<file path="src/rtl/buffered_uart_rx_if.sv">
// Consumer-side bundle of buffered_uart_rx: FIFO read port plus the sticky error flags.
// The receiver uses the slave modport, the byte consumer the master modport.
interface buffered_uart_rx_if;
  logic [7:0] data;
  logic       empty;
  logic       rd_en;
  logic       overrun;
  logic       frame_err;
  logic       parity_err;
  logic       clr_err;

  modport master (
    input  data, empty, overrun, frame_err, parity_err,
    output rd_en, clr_err
  );

  modport slave (
    output data, empty, overrun, frame_err, parity_err,
    input  rd_en, clr_err
  );
endinterface

</file>
<file path="src/rtl/buffered_uart_rx.sv">
// Oversampling UART receiver (8N1, or 8E1 when BUFFERED_UART_RX_PARITY_EN is defined) that
// pushes each good byte into a show-ahead FIFO and keeps sticky overrun/framing/parity flags.
module buffered_uart_rx #(
  parameter int unsigned CLKS_PER_BIT = 87,
  parameter int unsigned ADDR_W       = 4
) (
  input  logic              clk,
  input  logic              rst,
  input  logic              uart_rx,
  buffered_uart_rx_if.slave bus
);

  localparam int unsigned     CntW     = $clog2(CLKS_PER_BIT);
  localparam int unsigned     Depth    = 2 ** ADDR_W;
  localparam logic [CntW-1:0] HalfLast = CntW'(CLKS_PER_BIT / 2 - 1);
  localparam logic [CntW-1:0] BitLast  = CntW'(CLKS_PER_BIT - 1);

  typedef enum logic [2:0] {
    StIdle,
    StStart,
    StData,
`ifdef BUFFERED_UART_RX_PARITY_EN
    StParity,
`endif
    StStop
  } state_e;

  logic            rx_meta_q, rx_s_q;
  state_e          state_q;
  logic [CntW-1:0] cnt_q;
  logic [2:0]      idx_q;
  logic [7:0]      shift_q;
  logic            stop_evt, par_ok, push;

  always_ff @(posedge clk or negedge rst) begin
    if (!rst) begin
      rx_meta_q <= 1'b1;
      rx_s_q    <= 1'b1;
    end else begin
      rx_meta_q <= uart_rx;
      rx_s_q    <= rx_meta_q;
    end
  end

`ifdef BUFFERED_UART_RX_PARITY_EN
  logic par_q;
  assign par_ok = ~((^shift_q) ^ par_q);
`else
  assign par_ok = 1'b1;
`endif

  assign stop_evt = (state_q == StStop) && (cnt_q == BitLast);
  assign push     = stop_evt & rx_s_q & par_ok;

  always_ff @(posedge clk or negedge rst) begin
    if (!rst) begin
      state_q <= StIdle;
      cnt_q   <= '0;
      idx_q   <= '0;
      shift_q <= '0;
`ifdef BUFFERED_UART_RX_PARITY_EN
      par_q   <= 1'b0;
`endif
    end else begin
      unique case (state_q)
        StIdle: begin
          if (!rx_s_q) begin
            state_q <= StStart;
            cnt_q   <= '0;
          end
        end
        StStart: begin
          if (cnt_q == HalfLast) begin
            // A line that is high again at mid start bit was only a glitch.
            state_q <= rx_s_q ? StIdle : StData;
            cnt_q   <= '0;
            idx_q   <= '0;
          end else begin
            cnt_q <= cnt_q + CntW'(1);
          end
        end
        StData: begin
          if (cnt_q == BitLast) begin
            cnt_q          <= '0;
            shift_q[idx_q] <= rx_s_q;
            idx_q          <= idx_q + 3'd1;
            if (idx_q == 3'd7) begin
`ifdef BUFFERED_UART_RX_PARITY_EN
              state_q <= StParity;
`else
              state_q <= StStop;
`endif
            end
          end else begin
            cnt_q <= cnt_q + CntW'(1);
          end
        end
`ifdef BUFFERED_UART_RX_PARITY_EN
        StParity: begin
          if (cnt_q == BitLast) begin
            cnt_q   <= '0;
            par_q   <= rx_s_q;
            state_q <= StStop;
          end else begin
            cnt_q <= cnt_q + CntW'(1);
          end
        end
`endif
        StStop: begin
          // Back to idle on the sample edge so a following start bit is caught on time.
          if (cnt_q == BitLast) begin
            cnt_q   <= '0;
            state_q <= StIdle;
          end else begin
            cnt_q <= cnt_q + CntW'(1);
          end
        end
        default: state_q <= StIdle;
      endcase
    end
  end

  logic [ADDR_W:0] wr_ptr_q, rd_ptr_q;
  logic [7:0]      mem_q [Depth];
  logic            empty, full, do_pop, do_push, ovr_set, fe_set;
  logic            ovr_q, fe_q;

  assign empty   = (wr_ptr_q == rd_ptr_q);
  assign full    = (wr_ptr_q[ADDR_W-1:0] == rd_ptr_q[ADDR_W-1:0]) &&
                   (wr_ptr_q[ADDR_W] != rd_ptr_q[ADDR_W]);
  assign do_pop  = bus.rd_en & ~empty;
  // A pop in the same cycle frees the head slot, so a full FIFO still takes the byte.
  assign do_push = push & (~full | do_pop);
  assign ovr_set = push & full & ~do_pop;
  assign fe_set  = stop_evt & ~rx_s_q;

  always_ff @(posedge clk or negedge rst) begin
    if (!rst) begin
      wr_ptr_q <= '0;
      rd_ptr_q <= '0;
      for (int i = 0; i < Depth; i++) begin
        mem_q[i] <= '0;
      end
    end else begin
      if (do_push) begin
        mem_q[wr_ptr_q[ADDR_W-1:0]] <= shift_q;
        wr_ptr_q                    <= wr_ptr_q + 1'b1;
      end
      if (do_pop) begin
        rd_ptr_q <= rd_ptr_q + 1'b1;
      end
    end
  end

  always_ff @(posedge clk or negedge rst) begin
    if (!rst) begin
      ovr_q <= 1'b0;
      fe_q  <= 1'b0;
    end else begin
      ovr_q <= ovr_set | (ovr_q & ~bus.clr_err);
      fe_q  <= fe_set | (fe_q & ~bus.clr_err);
    end
  end

`ifdef BUFFERED_UART_RX_PARITY_EN
  logic pe_q;
  always_ff @(posedge clk or negedge rst) begin
    if (!rst) begin
      pe_q <= 1'b0;
    end else begin
      pe_q <= (stop_evt & rx_s_q & ~par_ok) | (pe_q & ~bus.clr_err);
    end
  end
  assign bus.parity_err = pe_q;
`else
  assign bus.parity_err = 1'b0;
`endif

  assign bus.data      = mem_q[rd_ptr_q[ADDR_W-1:0]];
  assign bus.empty     = empty;
  assign bus.overrun   = ovr_q;
  assign bus.frame_err = fe_q;

endmodule

</file>
<file path="src/flat_wrapper.sv">
// flat-port wrapper written by rule: the top's interface ports become plain ports
module buffered_uart_rx_flat 
#(
  parameter int unsigned CLKS_PER_BIT = 87,
  parameter int unsigned ADDR_W       = 4
)
  (clk, rst, uart_rx, bus_data, bus_empty, bus_overrun, bus_frame_err, bus_parity_err, bus_rd_en, bus_clr_err);
  buffered_uart_rx_if bus_i ();
  input  logic clk;
  input  logic rst;
  input  logic uart_rx;
  output wire logic [$bits(bus_i.data)-1:0] bus_data;
  output wire logic [$bits(bus_i.empty)-1:0] bus_empty;
  output wire logic [$bits(bus_i.overrun)-1:0] bus_overrun;
  output wire logic [$bits(bus_i.frame_err)-1:0] bus_frame_err;
  output wire logic [$bits(bus_i.parity_err)-1:0] bus_parity_err;
  input wire logic [$bits(bus_i.rd_en)-1:0] bus_rd_en;
  input wire logic [$bits(bus_i.clr_err)-1:0] bus_clr_err;
  assign bus_data = bus_i.data;
  assign bus_empty = bus_i.empty;
  assign bus_overrun = bus_i.overrun;
  assign bus_frame_err = bus_i.frame_err;
  assign bus_parity_err = bus_i.parity_err;
  assign bus_i.rd_en = bus_rd_en;
  assign bus_i.clr_err = bus_clr_err;
  buffered_uart_rx #(.CLKS_PER_BIT(CLKS_PER_BIT), .ADDR_W(ADDR_W)) u_core (.clk(clk), .rst(rst), .uart_rx(uart_rx), .bus(bus_i));
endmodule
</file>
<file path="config.mk">
export PLATFORM = asap7
export DESIGN_NAME = buffered_uart_rx_flat
export DESIGN_NICKNAME = d
export VERILOG_FILES = /design/src/rtl/buffered_uart_rx_if.sv /design/src/rtl/buffered_uart_rx.sv /design/src/flat_wrapper.sv
export SDC_FILE = /design/constraint.sdc
export NUM_CORES = 1
export LEC_CHECK = 0
export ABC_AREA = 1
export BUFFER_PORTS_ARGS = -buffer_cell BUFx4_ASAP7_75t_R
export CORE_MARGIN = 0.75
export CORE_UTILIZATION = 60
export CORNER = TC
export CTS_CLUSTER_SIZE = 30
export DETAILED_ROUTE_END_ITERATION = 16
export GPL_TIMING_DRIVEN = 0
export HOLD_SLACK_MARGIN = 10.0
export PLACE_DENSITY = 0.76
export SYNTH_ARGS = -nofsm -noshare
export SYNTH_HDL_FRONTEND = slang
export SYNTH_SLANG_ARGS = --single-unit
export TNS_END_PERCENT = 30
</file>
<file path="constraint.sdc">
# times in ps, capacitances in fF
create_clock -name clk -period 645 [get_ports clk]
set_input_delay 64.5 -clock clk [delete_from_list [all_inputs] [get_ports clk]]
set_output_delay 64.5 -clock clk [all_outputs]
set_load 5 [all_outputs]
</file>
==> results of run 1 <==
[cells in the mapped netlist, types with 6 or more instances]
cell / count
AND2x2: 9
OA21x2: 7
NOR2x1: 29
INVx2: 9
NAND3x1: 111
NOR3x2: 6
AO21x1: 155
NAND2x1: 186
DFFASRHQNx1: 162
OAI21x1: 131
NAND3x2: 26
INVx1: 166
BUFx6f: 21
NOR2x2: 7
BUFx2: 52
NAND2x2: 32
XOR2x2: 8
[area by class of cell]
class	count	area (µm²)	area share, %
tie cells	163	7.13	3.85
clock buffers	17	3.37	1.82
clock inverters	15	2.36	1.27
flip-flops and latches	162	61.4	33.1
inverters	176	7.87	4.25
multi-input cells	743	87.9	47.4
plain buffers	86	9.04	4.88
well taps	122	3.56	1.92
repair buffers	21	2.71	1.46
[worst max-delay path by stage]
stage,startpoint,end
after global routing,u_core.rd_ptr_q[0],bus_data[1]
after CTS,u_core.rd_ptr_q[0],bus_data[1]
after detailed placement,u_core.rd_ptr_q[0],bus_data[1]
final,u_core.rd_ptr_q[0],bus_data[7]
after floorplan,u_core.rd_ptr_q[0],bus_data[5]
after global placement,u_core.rd_ptr_q[0],bus_data[0]
[cell families after synthesis]
| group | after synthesis |
|---|---|
| AOI/OAI and AO/OA | 306 |
| and+or+nand+nor | 424 |
| xor gates and xnor gates | 13 |
| DFF | 162 |
| buffers and inverters | 262 |
| other | 2 |
[power by group through the flow]
stage               clock network [mW]  logic [mW]  registers [mW]
floorplan                            0       0.251           0.197
detailed placement                   0       0.314           0.198
global placement                     0       0.310           0.198
global route                     0.267       0.330           0.193
CTS                              0.257       0.315           0.193
finish                           0.256       0.319           0.193
[state kept, by name, indices dropped and copies added (netlist names), 2 cells and up]
signal / cells
u_core.cnt_q: 7
u_core.state_q: 2
u_core.mem_q: 128
u_core.shift_q: 8
u_core.idx_q: 3
u_core.wr_ptr_q: 5
u_core.rd_ptr_q: 5
[metal layers]
| layer | global-route usage, % | part of all wire (%) | vias up |
|---|---|---|---|
| M1 | - | - | 3945 |
| M2 | 31.7 | 35 | 6227 |
| M3 | 29.1 | 52 | 683 |
| M4 | 3.09 | 12 | 55 |
| M5 | 1.98 | 1.4 | 0 |
| M6 | 0 | 0 | 0 |
| M7 | 0 | 0 | - |
[tightest hold or removal path, stage by stage]
cell	delay, ps
BUFx2	13
BUFx5	23
BUFx24	27
[metrics by stage]
step                power [mW]  util, %  hold WS, ps  instance area [µm²]
floorplan                0.449        -         37.8                  173
global placement         0.508     65.2         47.6                  178
detailed placement       0.512     65.5         47.8                  179
CTS                      0.765     67.7         11.0                  185
global route             0.790     67.7         11.4                  185
finish                   0.768     67.7         12.1                  185
[what timing repair did]
action | 4_1_cts | 5_1_grt
hold buffers | 4 | 0
setup endpoints to repair | 0 | 0
hold endpoints to repair | 37 | 0
==> results.cfg, run 1 <==
[run_status]
status = finished, final reports clean

[pwr]
ir_worst_vdd_uv = 3140
clockPowerShare_pct = 33.3
switching_share_pct = 45.1
p_seq_share_pct = 25.2
p_sw_mw = 0.347
p_per_area_nw_per_um2 = 4140
power_frac_comb_pct = 41.5
intPower_mw = 0.421
leakage_nw = 139

[timing]
period_needed_ps = 483
setup_viol = 0
maxSlewViolCount = 0
rsz0062_at_grt = no
slew_headroom_pct = 47.2
fmax_mhz = 2070
setup_tns_ps = 0
finClkSkew_ps = 6.43
worstMarginPinSlew_ps = 169
fin_crit_sh_pct = 74.9
finalHoldViolations = 0
setup_slack_ps = 162

[setup_path]
path_buf_inv = 4
path_cells = BUFx6f > INVx1 > BUFx2 > NAND2x1 > AO21x1 > AO21x1 > AO21x1 > NAND2x1 > BUFx4
critPathMostFrequentCell = AO21x1
cp-end-kind = output pin
critPathSlowestCell = DFFASRHQNx1
cpPeakStageDelay_ps = 61
crit_fanout = 10
r2r_slack_ps = 291
critPathTopFamily = buffers and inverters
reg2regPathDepth = 8
crit_type = flip-flop to output pin
start_kind = flip-flop
crit_arrival_ps = 419
crit_required_ps = 581
reg2reg_from = u_core.cnt_q[3]
worst-path-stages = 9
r2r-end = u_core.mem_q[75]

[routing]
routedWlPerCell_um = 2.33
drc = 0
firstDrtPassIters = 4
drt_iter0_markers = 259
wl_mm = 3.50
final_antenna_net_count = 0
drt-m2-wl_mm = 1.21
wl_m3_mm = 1.84
via_count = 10910
viasPerCell = 7.25
m4_length_um = 404

[placement]
placed_cells = 1469
dp_slack_ps = 258
gp_congestion = 0.595
dp.final_hpwl_mm = 2.58
port_buffers = 15

[floorplanning]
start_util_pct = 60.7
row_count = 61
die_w_um = 18.2
fp.coreArea_um2 = 274
die_h_um = 18.2
die_area_um2 = 329
io_pins = 17

[clock_network]
cts-root-buf = BUFx4
cts_sinks = 162
htreeDepth = 4
clock_path_buffers = 2
clk_latency_ps = 87
cts_tree = done
clkTransAtPathRegs_ps = 17
cts_setup_buffers = 0
cts_resized = 0
numCtsBuffers = 17

[finish]
mostFrequentLayoutCell = NAND2x1
n_fill_cell = 1512
insertedDiodeCount = 0
drive_gt1_share_pct = 17.7
final_cells = 1505
final_cell_mix = 186 x NAND2x1, 166 x INVx1, 162 x DFFASRHQNx1, 162 x TIEHIx1, 155 x AO21x1
nNetsFinal = 1375
syn_to_final_growth_pct = 11.4

[global_route]
grt.overflow.total = 0
grt_pass1_vias = 9918
grt.total_usage_pct = 13.5
grt_max_degree = 65
grt_pass1_wl_mm = 5.42

[yosys]
synth_compound_area_share_pct = 18.8
synthCells = 1169
synth_comb_area_leader = simple AND/OR/NAND/NOR gates
syn-cell-area_um2 = 166
synth_simple_gate_area_share_pct = 32.7
synthAdderAreaFrac_pct = 0
yosys_warnings = 1
seq_area_frac_synth_pct = 36.9
syn_area_per_cell_um2 = 0.142
ys_types = 36
synth_top_area_share_pct = 36.9
synthTopCellsByArea = DFFASRHQNx1 37%, NAND3x1 11%, NAND2x1 9.8%
synth-seq-cells = 162
synth-xor-area-share_pct = 1.29
ys.flop_type = DFFASRHQNx1
yosys.area.top_type = DFFASRHQNx1
ys_async_sr_fraction_pct = 100

[job]
timing.max_cap.violations = 0

[worst_hold_path]
hold_path.class = primary input to async pin
Power figures use the tool's default switching activity.
==> run 2: changes to the inputs <==
- clock period: 645 -> 483 ps (I/O delays scaled with it)
==> run 2 against run 1 <==
- core utilization grew 0.11 points
- hold slack better by 4.4 ps
- sequential cell count stayed put
- clock-buffer cell count stayed put
- wire length about the same
- worst setup slack lost 150 ps
- power increased by 33%
- combinational power is 34% higher
- critical path depth did not move
- cell area increased by 0.16%
- critical endpoint is now bus_data[1]
- largest cell class unchanged
==> results.cfg, run 2 (same netlist as run 1, synthesis figures left out) <==
[timing]
maxSlewViolCount = 0
setup_tns_ps = 0
finalHoldViolations = 0
slew_headroom_pct = 47.9
finClkSkew_ps = 5.81
period_needed_ps = 468
setup_viol = 0
fmax_mhz = 2140
worstMarginPinSlew_ps = 167
rsz0062_at_grt = no
fin_crit_sh_pct = 96.9

[floorplanning]
die_h_um = 18.2
die_area_um2 = 329
fp.coreArea_um2 = 274
die_w_um = 18.2
io_pins = 17
start_util_pct = 60.7
row_count = 61

[routing]
via_count = 10845
wl_mm = 3.50
routedWlPerCell_um = 2.32
drt_iter0_markers = 267
final_antenna_net_count = 0
viasPerCell = 7.19
firstDrtPassIters = 4
drc = 0

[finish]
syn_to_final_growth_pct = 11.6
largest_reg_flops = 128
ff_latch_area_um2 = 61.4
final_cell_mix = 186 x NAND2x1, 166 x INVx1, 162 x DFFASRHQNx1, 162 x TIEHIx1, 155 x AO21x1
nNetsFinal = 1379
multi_input_area_um2 = 87.9
drive_gt1_share_pct = 18.0
reg.largest.list = u_core.mem_q x128, u_core.shift_q x8, u_core.cnt_q x7
n_fill_cell = 1510
mostFrequentLayoutCell = NAND2x1
insertedDiodeCount = 0
top_register = u_core.mem_q

[clock_network]
htreeDepth = 4
cts-root-buf = BUFx4
cts_tree = done
cts_setup_buffers = 0
clk_latency_ps = 86
clock_path_buffers = 2
numCtsBuffers = 17
cts_sinks = 162
clkTransAtPathRegs_ps = 17

[placement]
dp.final_hpwl_mm = 2.58
port_buffers = 15
gp_congestion = 0.595

[setup_path]
crit_fanout = 10
crit_required_ps = 435
crit_type = flip-flop to output pin
cp-end-kind = output pin
crit_arrival_ps = 420
start_kind = flip-flop

[global_route]
grt.overflow.total = 0
grt_max_degree = 65
grt_pass1_wl_mm = 5.43
grt_pass1_vias = 9928
grt.total_usage_pct = 13.5

[pwr]
p_per_area_nw_per_um2 = 5520
ir_worst_vdd_uv = 4190
power_mw = 1.02
leakage_nw = 139

[worst_hold_path]
hold_path.class = primary input to flip-flop

[run_status]
status = finished, final reports clean

[job]
timing.max_cap.violations = 0
==> run 2: changes by cell type in the layout (fill, tap and decap cells not counted) <==
cell / delta
BUFx2: +4
==> run 2: stage by stage <==
stage	std cells	instance area, µm²	setup slack, ps	hold slack [ps]	utilization [%]
floorplan	1330	173	169	21.6	-
global placement	1467	178	114	47.6	65.2
detailed placement	1469	179	112	47.8	65.5
CTS	1509	186	18.8	14.4	67.8
global route	1509	186	2.41	13.0	67.8
finish	1509	186	15.2	16.5	67.8
==> run 2: timing repair <==
action	4_1_cts	5_1_grt
resized for setup	0	0
hold endpoints to repair	39	0
hold buffers	8	0
==> run 2: area by class of cell <==
cell class	count	share of cell area [%]
repair buffers	25	1.62
clock buffers	17	1.81
clock inverters	15	1.27
inverters	176	4.24
plain buffers	86	4.87
flip-flops and latches	162	33.1
well taps	122	1.92
tie cells	163	3.84
multi-input cells	743	47.4
==> run 2: path summary, 6_finish.rpt <==
kind / slack, ps / start / end / cells after the start
min: 17 / bus_clr_err / u_core.bus.overrun / 4
min in group asynchronous: 27 / rst / u_core.mem_q[62] / 5
max: 15 / u_core.rd_ptr_q[0] / bus_data[1] / 9
max reg2reg: 129 / u_core.cnt_q[3] / u_core.mem_q[75] / 8
max in group asynchronous: 376 / rst / u_core.mem_q[71] / 5
min reg2reg: 47 / u_core.rx_meta_q / u_core.rx_s_q / 1
==> run 2: metal layers <==
metal,share of wire [%],wire [µm],global-route usage (%),up-vias
M5,1.4,49,1.98,2
M2,35,1220,31.7,6179
M6,0,0,0,0
M1,-,-,-,3953
M7,0,0,0,-
M3,52,1840,29.1,654
M4,11,400,3.09,57
==> run 2: where the power goes <==
group,switching [mW],total [mW],internal [mW]
Clock,0.178,0.341,0.164
Sequential,0.0129,0.258,0.245
Combinational,0.272,0.426,0.154
==> run 2: worst max-delay path, cell delays in order (launching register included) <==
cell         delay (ps)
DFFASRHQNx1          61
BUFx6f               27
INVx1                44
BUFx2                59
NAND2x1              21
AO21x1               26
AO21x1               20
AO21x1               23
NAND2x1              15
BUFx4                31
